[config.mk]
export PLATFORM = asap7
export DESIGN_NAME = selector
export DESIGN_NICKNAME = d
export VERILOG_FILES = /design/src/rtl/selector_pkg.sv /design/src/rtl/selector_sync_ff.sv /design/src/rtl/selector.sv
export SDC_FILE = /design/constraint.sdc
export NUM_CORES = 1
export LEC_CHECK = 0
export BUFFER_PORTS_ARGS = -buffer_cell BUFx3_ASAP7_75t_R
export CAP_MARGIN = 5
export CORE_AREA = 1 1 5.1 5.3
export CORNER = TC
export CTS_BUF_LIST = BUFx8_ASAP7_75t_R
export DETAILED_ROUTE_END_ITERATION = 10
export DIE_AREA = 0 0 6.1 6.3
export PLACE_DENSITY = 0.68
export SLEW_MARGIN = 30
export SYNTH_ARGS = -nofsm -noshare
export SYNTH_HDL_FRONTEND = slang
export SYNTH_SLANG_ARGS = --single-unit
[constraint.sdc]
# times in ps, capacitances in fF
create_clock -name CLK -period 140 [get_ports CLK]
set_input_delay 7 -clock CLK [delete_from_list [all_inputs] [get_ports CLK]]
set_output_delay 7 -clock CLK [all_outputs]
set_load 1 [all_outputs]
[src/rtl/selector_pkg.sv]
// Shared select codes and default width for the seven-segment counter selector.
package selector_pkg;

  localparam logic [1:0] SEL_CNT1 = 2'b00;
  localparam logic [1:0] SEL_CNT2 = 2'b01;
  localparam logic [1:0] SEL_CNT3 = 2'b10;
  localparam logic [1:0] SEL_NONE = 2'b11;

  localparam int unsigned DEFAULT_WIDTH = 4;

endpackage

[src/rtl/selector_sync_ff.sv]
// Multi-flop synchronizer for asynchronous board inputs; all stages reset to zero.
module sync_ff #(
  parameter int unsigned WIDTH  = 2,
  parameter int unsigned STAGES = 2
) (
  input  logic             clk,
  input  logic             rst_n,
  input  logic [WIDTH-1:0] d,
  output logic [WIDTH-1:0] q
);

  logic [STAGES-1:0][WIDTH-1:0] stages_q;

  always_ff @(posedge clk or negedge rst_n) begin
    if (!rst_n) begin
      stages_q <= '0;
    end else begin
      stages_q <= {stages_q[STAGES-2:0], d};
    end
  end

  assign q = stages_q[STAGES-1];

endmodule

[src/rtl/selector.sv]
// Registered 3-to-1 counter selector driven by synchronized slide switches.
module selector
  import selector_pkg::*;
#(
  parameter int unsigned WIDTH       = DEFAULT_WIDTH,
  parameter int unsigned SYNC_STAGES = 2
) (
  input  logic             CLK,
  input  logic             RSTN,
  input  logic [1:0]       SW,
  input  logic [WIDTH-1:0] CNT1,
  input  logic [WIDTH-1:0] CNT2,
  input  logic [WIDTH-1:0] CNT3,
  output logic [WIDTH-1:0] CNT
);

  logic [1:0]       sw_s;
  logic [WIDTH-1:0] cnt_d;
  logic [WIDTH-1:0] cnt_q;

  sync_ff #(
    .WIDTH  (2),
    .STAGES (SYNC_STAGES)
  ) u_sw_sync (
    .clk   (CLK),
    .rst_n (RSTN),
    .d     (SW),
    .q     (sw_s)
  );

  // The reserved code blanks the display rather than holding the last value.
  always_comb begin
    cnt_d = '0;
    unique case (sw_s)
      SEL_CNT1: cnt_d = CNT1;
      SEL_CNT2: cnt_d = CNT2;
      SEL_CNT3: cnt_d = CNT3;
      SEL_NONE: cnt_d = '0;
    endcase
  end

  always_ff @(posedge CLK or negedge RSTN) begin
    if (!RSTN) begin
      cnt_q <= '0;
    end else begin
      cnt_q <= cnt_d;
    end
  end

  assign CNT = cnt_q;

endmodule

Word level (Yosys, flattened, before mapping) --
Index checks and enable logic that the tools add are counted.
Word-level totals: register bits 8, memories 0, memory bits (writable) 0, logic and storage cells 8, latch bits 0, bits in read-only memories 0, output and inout bits 4, input port bits 16
Cells by class: add/sub/neg operators 0, eq/ne operators 3, shifts and indexed selects 0, $lt $le $gt $ge 0, reduce and logical (&&, ||, !) cells 1, divide/modulo/power cells 0, bitwise logic cells 0, muxes and demuxes 1, $mul 0
Operator list (number):
- $pmux W4 S4 | 1
- $eq A2 B2 Y1 const B | 2
- $eq A2 B1 Y1 const B | 1
- $logic_not A2 Y1 | 1

Logic depth before layout (Yosys ltp) --
Gate-level depths: netlist of the first run.
depth in word-level cells 2, mapped depth 4, gate-level depth less buffers 3

Hierarchy --
A second synthesis of the first run with hierarchy kept.
Unflattened totals: cell total of the unflattened synthesis 35, area total of the unflattened synthesis 5.190 sq um
Modules (own cells, without submodules):
- selector | times used 1, area each 3.193 sq um, cells each 24, seq. area each 1.516 sq um
- sync_ff | times used 1, area each 1.997 sq um, cells each 11, seq. area each 1.516 sq um

Worst setup path after synthesis of the first run --
Ideal clock, no wire load.
kind register to register, from register u_sw_sync.stages_q (netlist bit u_sw_sync.q[1]), to register cnt_q[0] (netlist: CNT[0]), data required time 121.2 ps, period minus slack after synthesis 153.7 ps, stages on the path, launching flop included 5, path buffers 1, arrival 134.9 ps, setup time 18.8 ps, slack -13.7 ps, path through DFFASRHQNx1 > BUFx6f > INVx1 > AO21x1 > AO21x2
On the way: cells in the longest elaborated chain, start to end 2, elaborated cells on any way between the ends 5, classes of those cells eq/ne (3); mux (1); reduce/logical (1)
Ends and longest elaborated chain:
- start, declared | RTL line selector_sync_ff.sv:12 | logic [STAGES-1:0][WIDTH-1:0] stages_q;
- start signal, assigned | RTL line selector_sync_ff.sv:18 | stages_q <= {stages_q[STAGES-2:0], d};
- $eq A2 B2 Y1 (tied with other cells) | RTL line selector.sv:34 | unique case (sw_s)
- $pmux W4 S4 * | RTL line selector.sv:34
- via cnt_d[0] | RTL line selector.sv:18 | logic [WIDTH-1:0] cnt_d;
- end signal, assigned | RTL line selector.sv:46 | cnt_q <= cnt_d;
- end, declared | RTL line selector.sv:19 | logic [WIDTH-1:0] cnt_q;
Mark *: on every way through the listed nets, which the timed path passes. The rest lies on a longest branch.

Worst setup path in the final report of the first run --
from register u_sw_sync.stages_q (netlist bit u_sw_sync.q[1]), to register cnt_q[1] (netlist: CNT[1])
Same word-level chain as after synthesis.

==> results of run 1 <==
[how the worst max path moves through the flow]
stage	depth (start not counted)	slack (ps)	start	to
after floorplan	4	-11	u_sw_sync.q[1]$_DFF_PN0_	CNT[0]$_DFF_PN0_
after global placement	4	-12	u_sw_sync.q[1]$_DFF_PN0_	CNT[1]$_DFF_PN0_
after detailed placement	4	-12	u_sw_sync.q[1]$_DFF_PN0_	CNT[1]$_DFF_PN0_
after CTS	4	-13	u_sw_sync.q[1]$_DFF_PN0_	CNT[0]$_DFF_PN0_
after global routing	4	-16	u_sw_sync.q[1]$_DFF_PN0_	CNT[1]$_DFF_PN0_
final	4	-13	u_sw_sync.q[1]$_DFF_PN0_	CNT[1]$_DFF_PN0_
[kinds of logic after synthesis]
family	count (synthesis)	share of synthesized area, %
other	1	0.870
buffers and inverters	9	9.86
AND/OR/NAND/NOR	8	13.9
AO/OA/AOI/OAI	8	15.1
flip-flops	8	60.3
[metal layers]
metal  global-route usage, %  routed length [um]  vias to the layer above
M1                         -                   -                      172
M2                      3.65                  22                      200
M3                      7.81                  50                       32
M4                      2.64                  10                       14
M5                      4.13                  15                        0
M6                         0                   0                        0
M7                         0                   0                        -
[state kept, by name, summed over array words and instances, names as in the netlist]
name and count:
u_sw_sync.stages_q 2, CNT 4, u_sw_sync.q 2
[what timing repair did]
item	in CTS	in global routing
hold endpoints to repair	10	1
pin swaps	0	0
gates cloned	0	0
resized for setup	0	0
hold buffers	7	1
setup endpoints to repair	4	4
[critical path, cell delays in order (launching register included)]
cell and delay, ps:
DFFASRHQNx1_ASAP7_75t_R 58, BUFx6f_ASAP7_75t_R 25, AND2x2_ASAP7_75t_R 20, AO21x1_ASAP7_75t_R 21, AO21x2_ASAP7_75t_R 23
[final cells by class]
| cell class | count | area (sq um) | area share, % |
|---|---|---|---|
| timing repair buffer | 29 | 2.48 | 27.2 |
| sequential | 8 | 3.03 | 33.3 |
| multi-input combinational | 16 | 1.46 | 16.0 |
| tie | 8 | 0.350 | 3.85 |
| clock buffer | 3 | 0.525 | 5.77 |
| inverter | 8 | 0.379 | 4.17 |
| tap | 30 | 0.875 | 9.62 |
[power groups by stage]
stage / clock network [mW] / registers (mW) / logic, mW
after floorplan: 0 / 0.0596 / 0.0149
after global placement: 0 / 0.0594 / 0.0315
after detailed placement: 0 / 0.0595 / 0.0318
after CTS: 0.0984 / 0.0587 / 0.0350
after global routing: 0.102 / 0.0588 / 0.0369
final: 0.0968 / 0.0586 / 0.0353
[placed cells by master (no fill, tap or decap)]
cell type	netlist	layout
BUFx6f_ASAP7_75t_R	1	1
AND2x2_ASAP7_75t_R	4	4
BUFx8_ASAP7_75t_R	0	3
BUFx3_ASAP7_75t_R	0	20
BUFx2_ASAP7_75t_R	0	8
INVx2_ASAP7_75t_R	0	2
DFFASRHQNx1_ASAP7_75t_R	8	8
INVx1_ASAP7_75t_R	8	6
TIEHIx1_ASAP7_75t_R	1	8
AO21x1_ASAP7_75t_R	4	4
AND3x1_ASAP7_75t_R	4	4
AO21x2_ASAP7_75t_R	4	4
[metrics by stage]
stage / setup TNS [ps] / util, % / power [mW]
after global routing: -62.5 / 55.5 / 0.198
after floorplan: -42.4 / - / 0.0745
after global placement: -46.5 / 48.7 / 0.0909
after detailed placement: -48.2 / 48.7 / 0.0913
after CTS: -49.0 / 55.0 / 0.192
final: -50.0 / 55.5 / 0.191
==> reports/metrics.yaml, run 1 <==
status:
  result_of_the_run: "finished, violations left"
  violations: "setup timing"
detailed_routing:
  antenna_left: 0
  routed-via-count: 418
  drt_wl_total_um: 100
  vias_per_cell: 4.10
  route.detailed.wl_per_inst_um: 0.980
  detailedRoute.firstPassIterationCount: 3
  first_iter_violations: 3
  drc: 0
place:
  placed_area_sq_um: 7.99
  setup_slack_placement_ps: -12.1
  detailedPlacementHpwl_um: 82.6
  placed_cells: 91
  port-buffer-count: 19
  rd_place_congestion: 0.468
worst_setup_path:
  setup.worst_path.start_class: "flop"
  arrival_ps: 189
  crit_fanout: 9
  worstSetupPathType: "reg2reg"
  worst_r2r_startpoint: "u_sw_sync.q[1]$_DFF_PN0_"
  worst-endpoint-required_ps: 176
  cp-end-kind: "flop"
  timing.reg2reg.worst_path_depth: 4
  crit-reg2reg-capture: "CNT[1]$_DFF_PN0_"
  reg2reg_slack_ps: -13
clock_tree:
  cts_sinks: 8
  cts_tree: "built"
  post_cts.repair.setup_buffers: 0
  clockRootBuffer: "BUFx8_ASAP7_75t_R"
  cts_bufs_inserted: 3
  clk-insertion-delay-late_ps: 41
  clkTransAtPathRegs_ps: 10
  cts.htree.levels: 1
  clockBufferDepth: 2
grt:
  grt_max_degree: 10
  grt_overflow_total: 0
  grt_first_pass_wirelength_um: 161
  gr-usage-all-layers_pct: 3.71
  number_of_global_route_vias_before_repair: 479
pwr:
  power.share.combinational_pct: 18.5
  switching_share_pct: 20.2
  relative_contribution_of_sequential_cells_to_total_power_pct: 30.7
  relative_contribution_of_the_clock_network_to_total_power_pct: 50.7
  netSwitchingPower_mw: 0.0386
  internal_power_mw: 0.152
  leak_pwr_nw: 6.58
  power.density_cell_area_nw_per_um2: 21000
  worst_ir_drop_vdd_uv: 7650
timing:
  worst_hold_slack_ps: 0.427
  setup_viol_count_final: 4
  rsz_0062_raised_after_global_routing: "yes"
  finalHoldViolations: 0
  layout_worst_path_cycle_share_pct: 109
  slew_headroom_pct: 88.9
  clock-skew-final_ps: 0.666
  postLayoutSetupSlackWorst_ps: -13.0
  layout_min_cycle_time_ps: 153
  worst_slew_pin_slew_ps: 35.7
  max_freq_mhz: 6540
  pins_over_slew_limit: 0
yosys:
  postSynthCellCount: 34
  ys_top_cells_by_area: "DFFASRHQNx1_ASAP7_75t_R, AO21x2_ASAP7_75t_R, AND2x2_ASAP7_75t_R"
  yosys_warnings: 1
  avgSynthCellArea_sq_um: 0.148
  ys_dominant_reg_cell: "DFFASRHQNx1_ASAP7_75t_R"
  netlist.area_leader.share_pct: 60.3
  synthDistinctLibCells: 8
  async_flop_share_pct: 100
  syn_area_sq_um: 5.03
  synth_top_area_cell: "DFFASRHQNx1_ASAP7_75t_R"
  ys_top_cells_by_count: "DFFASRHQNx1_ASAP7_75t_R, INVx1_ASAP7_75t_R"
  sequential_cell_area_fraction_in_the_yosys_report_pct: 60.3
  yosys_register_bits: 8
worst_hold_path:
  hold-path-cell-count: 3
  hold_path_end: "CNT[1]$_DFF_PN0_"
  hp-class: "in2reg"
  hold_startpoint: "CNT2[1]"
die:
  dieArea_sq_um: 38.4
  num_io_pins: 20
  die-width_um: 6.10
  placementRows: 15
  fp.coreArea_sq_um: 16.4
  initial_standard_cell_utilization_of_the_core_pct: 30.7
  fp.dieH_um: 6.30
finish:
  num-fill-cells: 95
  layout-drive-gt1-share_pct: 58.3
  number_of_diodes_added_for_antenna_fixing: 0
  finalInstanceArea_sq_um: 9.10
  nets: 90
  syn_to_layout_area_delta_pct: 80.9
  layout.cells.non_filler: 102
run:
  max_cap_viol_count: 0
Note: power is estimated with default switching activity, not from simulation.
==> run 2, diff against run 1 <==
--- a/config.mk
+++ b/config.mk
@@ -5,6 +5,7 @@
 export SDC_FILE = /design/constraint.sdc
 export NUM_CORES = 1
 export LEC_CHECK = 0
+export ABC_AREA = 1
 export BUFFER_PORTS_ARGS = -buffer_cell BUFx3_ASAP7_75t_R
 export CAP_MARGIN = 5
 export CORE_AREA = 1 1 5.1 5.3
@@ -12,7 +13,7 @@
 export CTS_BUF_LIST = BUFx8_ASAP7_75t_R
 export DETAILED_ROUTE_END_ITERATION = 10
 export DIE_AREA = 0 0 6.1 6.3
-export PLACE_DENSITY = 0.68
+export PLACE_DENSITY = 0.78
 export SLEW_MARGIN = 30
 export SYNTH_ARGS = -nofsm -noshare
 export SYNTH_HDL_FRONTEND = slang
==> reports/metrics.yaml, run 2 <==
finish:
  number_of_diodes_added_for_antenna_fixing: 0  # unchanged
  mostFrequentLayoutCell: "BUFx2_ASAP7_75t_R"
  max_reg_flops: 4  # unchanged
  syn_to_layout_area_delta_pct: 75.5
  layout.cells.most_common_list: "BUFx2_ASAP7_75t_R, BUFx3_ASAP7_75t_R, NAND3x1_ASAP7_75t_R, DFFASRHQNx1_ASAP7_75t_R, TIEHIx1_ASAP7_75t_R"
  num-fill-cells: 87  # -8.4%
  layout-drive-gt1-share_pct: 54.8  # -3.6 points
  nets: 102  # +13%
  final_core_utilization_pct: 68.8  # +13 points
clock_tree:
  clkTransAtPathRegs_ps: 10  # about the same
  clockBufferDepth: 2  # unchanged
  cts_bufs_inserted: 3  # unchanged
  clk-insertion-delay-late_ps: 41  # about the same
  cts_sinks: 8  # unchanged
  clockRootBuffer: "BUFx8_ASAP7_75t_R"
  cts_tree: "built"
  cts.htree.levels: 1  # unchanged
worst_setup_path:
  worstSetupPathType: "reg2reg"
  timing.critical_path.slowest_cell_delay_ps: 59  # about the same
  arrival_ps: 175  # -14 ps
  critPathMostFrequentCell: "NAND3x1_ASAP7_75t_R"
  crit_fanout: 9  # unchanged
  setup.worst_path.start_class: "flop"
  crit_path_cell_trace: "BUFx6f -> INVx8 -> NAND3x1 -> NAND3x1"
  slowest_stage: "DFFASRHQNx1_ASAP7_75t_R"
  cp-end-kind: "flop"
  worst-endpoint-required_ps: 162  # -14 ps
place:
  detailedPlacementHpwl_um: 84.1  # +1.8%
  port-buffer-count: 19  # unchanged
  rd_place_congestion: 0.464  # -0.83%
yosys:
  netlist.area_leader.share_pct: 47.2  # -13 points
  sequential_cell_area_fraction_in_the_yosys_report_pct: 47.2  # -13 points
  synth_top_area_cell: "DFFASRHQNx1_ASAP7_75t_R"
  dominant_cell_by_count_in_the_synthesized_netlist: "NAND3x1_ASAP7_75t_R"
  syn_area_sq_um: 6.43  # +28%
  avgSynthCellArea_sq_um: 0.184  # +24%
  async_flop_share_pct: 100  # unchanged
  synthDistinctLibCells: 7  # -1
  yosys_register_bits: 8  # unchanged
  yosys_warnings: 1  # unchanged
  ys_top_cells_by_count: "NAND3x1_ASAP7_75t_R, DFFASRHQNx1_ASAP7_75t_R, INVx1_ASAP7_75t_R, INVx2_ASAP7_75t_R"
  ys_top_cells_by_area: "DFFASRHQNx1_ASAP7_75t_R, NAND3x1_ASAP7_75t_R, BUFx12f_ASAP7_75t_R"
  ys_dominant_reg_cell: "DFFASRHQNx1_ASAP7_75t_R"
  postSynthCellCount: 35  # +2.9%
worst_hold_path:
  hp-class: "in2reg"
grt:
  grt_overflow_total: 0  # unchanged
  gr-usage-all-layers_pct: 4.88  # +1.2 points
  grt_first_pass_wirelength_um: 216  # +34%
  globalRoutem2Util_pct: 8.13  # +4.5 points
  number_of_global_route_vias_before_repair: 505  # +5.4%
  use_m3_pct: 8.30  # +0.49 points
  grtUsagem4_pct: 3.56  # +0.92 points
  grt_max_degree: 10  # unchanged
  busiest_layer: "M3"
detailed_routing:
  route.detailed.wl_per_inst_um: 1.08  # +10%
  antenna_left: 0  # unchanged
  vias_per_cell: 4.19  # +2.3%
  routed-via-count: 478  # +14%
  drc: 0  # unchanged
  first_iter_violations: 9  # +6
  drt_wl_total_um: 123  # +23%
  detailedRoute.firstPassIterationCount: 2  # -1
timing:
  layout_min_cycle_time_ps: 153  # +0.189 ps
  worst_slew_pin_slew_ps: 34.4  # -1.29 ps
  rsz_0062_raised_after_global_routing: "yes"
  setup_viol_count_final: 4  # unchanged
  pins_over_slew_limit: 0  # unchanged
  worst_hold_slack_ps: 1.61  # +1.18 ps
  clock-skew-final_ps: 0.654  # -0.0125 ps
  max_freq_mhz: 6530  # -0.12%
  finalHoldViolations: 0  # unchanged
  layout_worst_path_cycle_share_pct: 109  # +0.14 points
  postLayoutSetupSlackWorst_ps: -13.2  # -0.190 ps
  slew_headroom_pct: 89.3  # +0.40 points
status:
  result_of_the_run: "finished, violations left"
  violations: "setup timing"
die:
  dieArea_sq_um: 38.4  # unchanged
  die-width_um: 6.10  # unchanged
  num_io_pins: 20  # unchanged
  fp.coreArea_sq_um: 16.4  # unchanged
  initial_standard_cell_utilization_of_the_core_pct: 39.2  # +8.5 points
  placementRows: 15  # unchanged
  fp.dieH_um: 6.30  # unchanged
pwr:
  leak_pwr_nw: 7.79  # +18%
  power.density_cell_area_nw_per_um2: 17900  # -15%
  worst_ir_drop_vdd_uv: 6450  # -16%
  power_mw: 0.202  # +6.0%
run:
  max_cap_viol_count: 0  # unchanged
-- run 2: per-stage QoR --
step                setup WS [ps]  std cells  setup TNS (ps)  instance area [sq um]
floorplan                   -9.93         42           -39.7                   6.84
global placement            -15.1         91           -56.8                   9.29
detailed placement          -18.4         91           -69.8                   9.29
CTS                         -10.3        114           -39.3                   11.3
global route                -15.4        114           -59.2                   11.3
finish                      -13.2        114           -49.8                   11.3
-- run 2: path summary, 6_finish.rpt --
check                           depth (start not counted)                              end  slack (ps)                       startpoint
worst max-delay path                                    4                 CNT[0]$_DFF_PN0_         -13         u_sw_sync.q[0]$_DFF_PN0_
worst max register to register                          4                 CNT[0]$_DFF_PN0_         -13         u_sw_sync.q[0]$_DFF_PN0_
worst min-delay path                                    3  u_sw_sync.stages_q[0]$_DFF_PN0_           2                            SW[0]
min in group asynchronous                               4         u_sw_sync.q[0]$_DFF_PN0_           9                             RSTN
max in group asynchronous                               4                 CNT[0]$_DFF_PN0_         119                             RSTN
worst min register to register                          1         u_sw_sync.q[0]$_DFF_PN0_          47  u_sw_sync.stages_q[0]$_DFF_PN0_
-- run 2: kinds of logic (layout without fill, tap and decap cells) --
| logic type | Yosys count | in the layout | synth area share [%] |
|---|---|---|---|
| buf+inv | 10 | 52 | 12.2 |
| other cells | 1 | 8 | 0.680 |
| flops | 8 | 8 | 47.2 |
| simple gates | 16 | 16 | 39.9 |
-- run 2: timing repair --
item	CTS	global route
hold endpoints to repair	14	0
gates resized for setup	0	1
hold buffers	19	0
pin swaps	4	0
endpoints found under the setup margin	4	4
gates cloned	1	0
setup buffers	0	0
-- run 2: metal layers --
layer / vias to the layer above / wire length, um / share of wire, %
M5: 0 / 13 / 11
M7: - / 0 / 0
M6: 0 / 0 / 0
M3: 26 / 58 / 47
M4: 11 / 16 / 13
M2: 241 / 35 / 28
M1: 200 / - / -
-- run 2: layout make-up --
class,instances,area [sq um],area share [%]
Clock buffer,3,0.525,4.65
Inverter,8,0.525,4.65
Multi-Input combinational cell,16,2.57,22.7
Sequential cell,8,3.03,26.9
Tap cell,30,0.875,7.75
Tie cell,8,0.350,3.10
Timing Repair Buffer,41,3.41,30.2
-- run 2: power by group --
group / switching (mW) / leakage [nW] / internal (mW)
Combinational: 0.0210 / 5.68 / 0.0258
Sequential: 0.00166 / 1.39 / 0.0575
Clock: 0.0241 / 0.716 / 0.0722
-- run 2: worst max-delay path, delay by kind of cell, from the launching register on --
kind	cells	cell delay, ps
and+or+nand+nor	2	27
buffers and inverters	2	42
DFF	1	59
==> run 3, diff against run 2 <==
--- a/config.mk
+++ b/config.mk
@@ -5,16 +5,15 @@
 export SDC_FILE = /design/constraint.sdc
 export NUM_CORES = 1
 export LEC_CHECK = 0
-export ABC_AREA = 1
+export ABC_AREA = 0
 export BUFFER_PORTS_ARGS = -buffer_cell BUFx3_ASAP7_75t_R
 export CAP_MARGIN = 5
 export CORE_AREA = 1 1 5.1 5.3
 export CORNER = TC
-export CTS_BUF_LIST = BUFx8_ASAP7_75t_R
 export DETAILED_ROUTE_END_ITERATION = 10
 export DIE_AREA = 0 0 6.1 6.3
-export PLACE_DENSITY = 0.78
-export SLEW_MARGIN = 30
+export PLACE_DENSITY = 0.68
+export SLEW_MARGIN = 20
 export SYNTH_ARGS = -nofsm -noshare
 export SYNTH_HDL_FRONTEND = slang
 export SYNTH_SLANG_ARGS = --single-unit
==> reports/metrics.yaml, run 3 (synthesis gave the netlist of run 1 again) <==
timing:
  worst_slew_pin_slew_ps: 35.7  # +1.35 ps
  layout_min_cycle_time_ps: 155  # +1.61 ps
  tns_ps: -54.6  # -4.77 ps
  worst_hold_slack_ps: 2.46  # +0.852 ps
  clock-skew-final_ps: 1.82  # +1.17 ps
  postLayoutSetupSlackWorst_ps: -14.8  # -1.61 ps
  rsz_0062_raised_after_global_routing: "yes"
  setup_viol_count_final: 4  # unchanged
  slew_headroom_pct: 88.8  # -0.42 points
  finalHoldViolations: 0  # unchanged
  layout_worst_path_cycle_share_pct: 111  # +1.1 points
  pins_over_slew_limit: 0  # unchanged
  max_freq_mhz: 6460  # -1.0%
worst_setup_path:
  crit_fanout: 9  # unchanged
  setup.worst_path.end: "CNT[1]$_DFF_PN0_"
  reg2reg_slack_ps: -15  # -2 ps
  arrival_ps: 187  # +12 ps
  crit-reg2reg-capture: "CNT[1]$_DFF_PN0_"
  worst-endpoint-required_ps: 172  # +10 ps
  critPathLaunch: "u_sw_sync.q[1]$_DFF_PN0_"
  worstSetupPathType: "reg2reg"
  timing.reg2reg.worst_path_depth: 4  # unchanged
  worst_r2r_startpoint: "u_sw_sync.q[1]$_DFF_PN0_"
  cp-end-kind: "flop"
  setup.worst_path.start_class: "flop"
pwr:
  netSwitchingPower_mw: 0.0364  # -22%
  worst_ir_drop_vdd_uv: 3380  # -48%
  relative_contribution_of_the_clock_network_to_total_power_pct: 32.3  # -15 points
  power.share.combinational_pct: 25.3  # +2.2 points
  power_mw: 0.138  # -32%
  internal_power_mw: 0.101  # -35%
  switching_share_pct: 26.4  # +3.3 points
  relative_contribution_of_sequential_cells_to_total_power_pct: 42.4  # +13 points
  power.density_cell_area_nw_per_um2: 15800  # -12%
  leak_pwr_nw: 6.00  # -23%
clock_tree:
  cts_tree: "built"
  clkTransAtPathRegs_ps: 16  # +6 ps
  clk-insertion-delay-late_ps: 37  # -4 ps
  cts_sinks: 8  # unchanged
  clockRootBuffer: "BUFx2_ASAP7_75t_R"
  cts_resized: 0  # unchanged
  cts.htree.levels: 1  # unchanged
  clockBufferDepth: 2  # unchanged
  cts_bufs_inserted: 3  # unchanged
detailed_routing:
  first_iter_violations: 0  # -9
  route.detailed.wl_per_inst_um: 0.970  # -10%
  drt_wl_total_um: 98  # -20%
  detailedRoute.firstPassIterationCount: 1  # -1
  vias_per_cell: 4.11  # -2.0%
  drc: 0  # unchanged
  routed-via-count: 415  # -13%
  antenna_left: 0  # unchanged
die:
  fp.dieH_um: 6.30  # unchanged
  die-width_um: 6.10  # unchanged
  placementRows: 15  # unchanged
  num_io_pins: 20  # unchanged
  fp.coreArea_sq_um: 16.4  # unchanged
  initial_standard_cell_utilization_of_the_core_pct: 30.7  # -8.5 points
  dieArea_sq_um: 38.4  # unchanged
finish:
  multi_input_comb_area_sq_um: 1.46  # -43%
  number_of_diodes_added_for_antenna_fixing: 0  # unchanged
  num-fill-cells: 93  # +6.9%
  syn_to_layout_area_delta_pct: 73.3
  layout-drive-gt1-share_pct: 57.7  # +3.0 points
  seq_cell_area_sq_um: 3.03  # unchanged
  layout.cells.most_common_list: "BUFx3_ASAP7_75t_R, BUFx2_ASAP7_75t_R, DFFASRHQNx1_ASAP7_75t_R, TIEHIx1_ASAP7_75t_R, INVx1_ASAP7_75t_R"
  nets: 89  # -13%
  mostFrequentLayoutCell: "BUFx3_ASAP7_75t_R"
  max_reg_flops: 4  # unchanged
  finalInstanceArea_sq_um: 8.72  # -23%
grt:
  grt_first_pass_wirelength_um: 159  # -26%
  number_of_global_route_vias_before_repair: 465  # -7.9%
  grt_overflow_total: 0  # unchanged
  grt_max_degree: 10  # unchanged
  gr-usage-all-layers_pct: 3.57  # -1.3 points
status:
  violations: "setup timing"
  result_of_the_run: "finished, violations left"
place:
  port-buffer-count: 19  # unchanged
  setup_slack_placement_ps: -12.1  # +6.23 ps
  detailedPlacementHpwl_um: 82.6  # -1.8%
  placed_area_sq_um: 7.99  # -14%
  rd_place_congestion: 0.468  # +0.84%
worst_hold_path:
  hp-class: "in2reg"
run:
  max_cap_viol_count: 0  # unchanged
-- run 3: repair_timing --
action / 4_1_cts / 5_1_grt
endpoints found under the hold margin: 10 / 0
cloned: 0 / 0
pin swaps: 0 / 0
hold buffers: 7 / 0
setup buffers: 0 / 0
setup endpoints to repair: 4 / 4
-- run 3: stage by stage --
stage	util, %	std cells
after floorplan	-	41
after global placement	48.7	91
after detailed placement	48.7	91
after CTS	53.2	101
after global routing	53.2	101
final	53.2	101
-- run 3: worst min path at each step --
| stage | startpoint | to | slack, ps | cells after the start |
|---|---|---|---|---|
| floorplan | RSTN | CNT[0]$_DFF_PN0_ | -14 | 0 |
| global placement | RSTN | u_sw_sync.stages_q[1]$_DFF_PN0_ | 3 | 1 |
| detailed placement | RSTN | u_sw_sync.stages_q[1]$_DFF_PN0_ | 3 | 1 |
| CTS | CNT2[2] | CNT[2]$_DFF_PN0_ | 2 | 3 |
| global route | CNT2[2] | CNT[2]$_DFF_PN0_ | 0.6 | 3 |
| finish | CNT2[2] | CNT[2]$_DFF_PN0_ | 2 | 3 |
-- run 3: final cells by class --
class	instances	share of cell area [%]
repair buffers	28	27.6
tie cells	8	4.01
flip-flops and latches	8	34.8
clock buffers	3	2.51
multi-input cells	16	16.7
inverters	8	4.35
well taps	30	10.0
-- run 3: power by group through the flow --
stage / clock, mW / sequential [mW] / combinational (mW)
final: 0.0444 / 0.0584 / 0.0349
after global routing: 0.0484 / 0.0585 / 0.0365
after CTS: 0.0457 / 0.0584 / 0.0350
after detailed placement: 0 / 0.0595 / 0.0318
after global placement: 0 / 0.0594 / 0.0315
after floorplan: 0 / 0.0596 / 0.0149
-- run 3: worst max-delay path, cell delays in order, from the launching register on --
cell and delay (ps):
DFFASRHQNx1_ASAP7_75t_R 60, BUFx6f_ASAP7_75t_R 25, AND2x2_ASAP7_75t_R 20, AO21x1_ASAP7_75t_R 21
AO21x2_ASAP7_75t_R 23
-- run 3: layer usage --
metal	track usage, %	vias up	wire (um)
M3	7.65	32	50
M7	0	-	0
M5	3.92	0	15
M4	2.29	16	11
M1	-	170	-
M2	3.65	197	21
M6	0	0	0
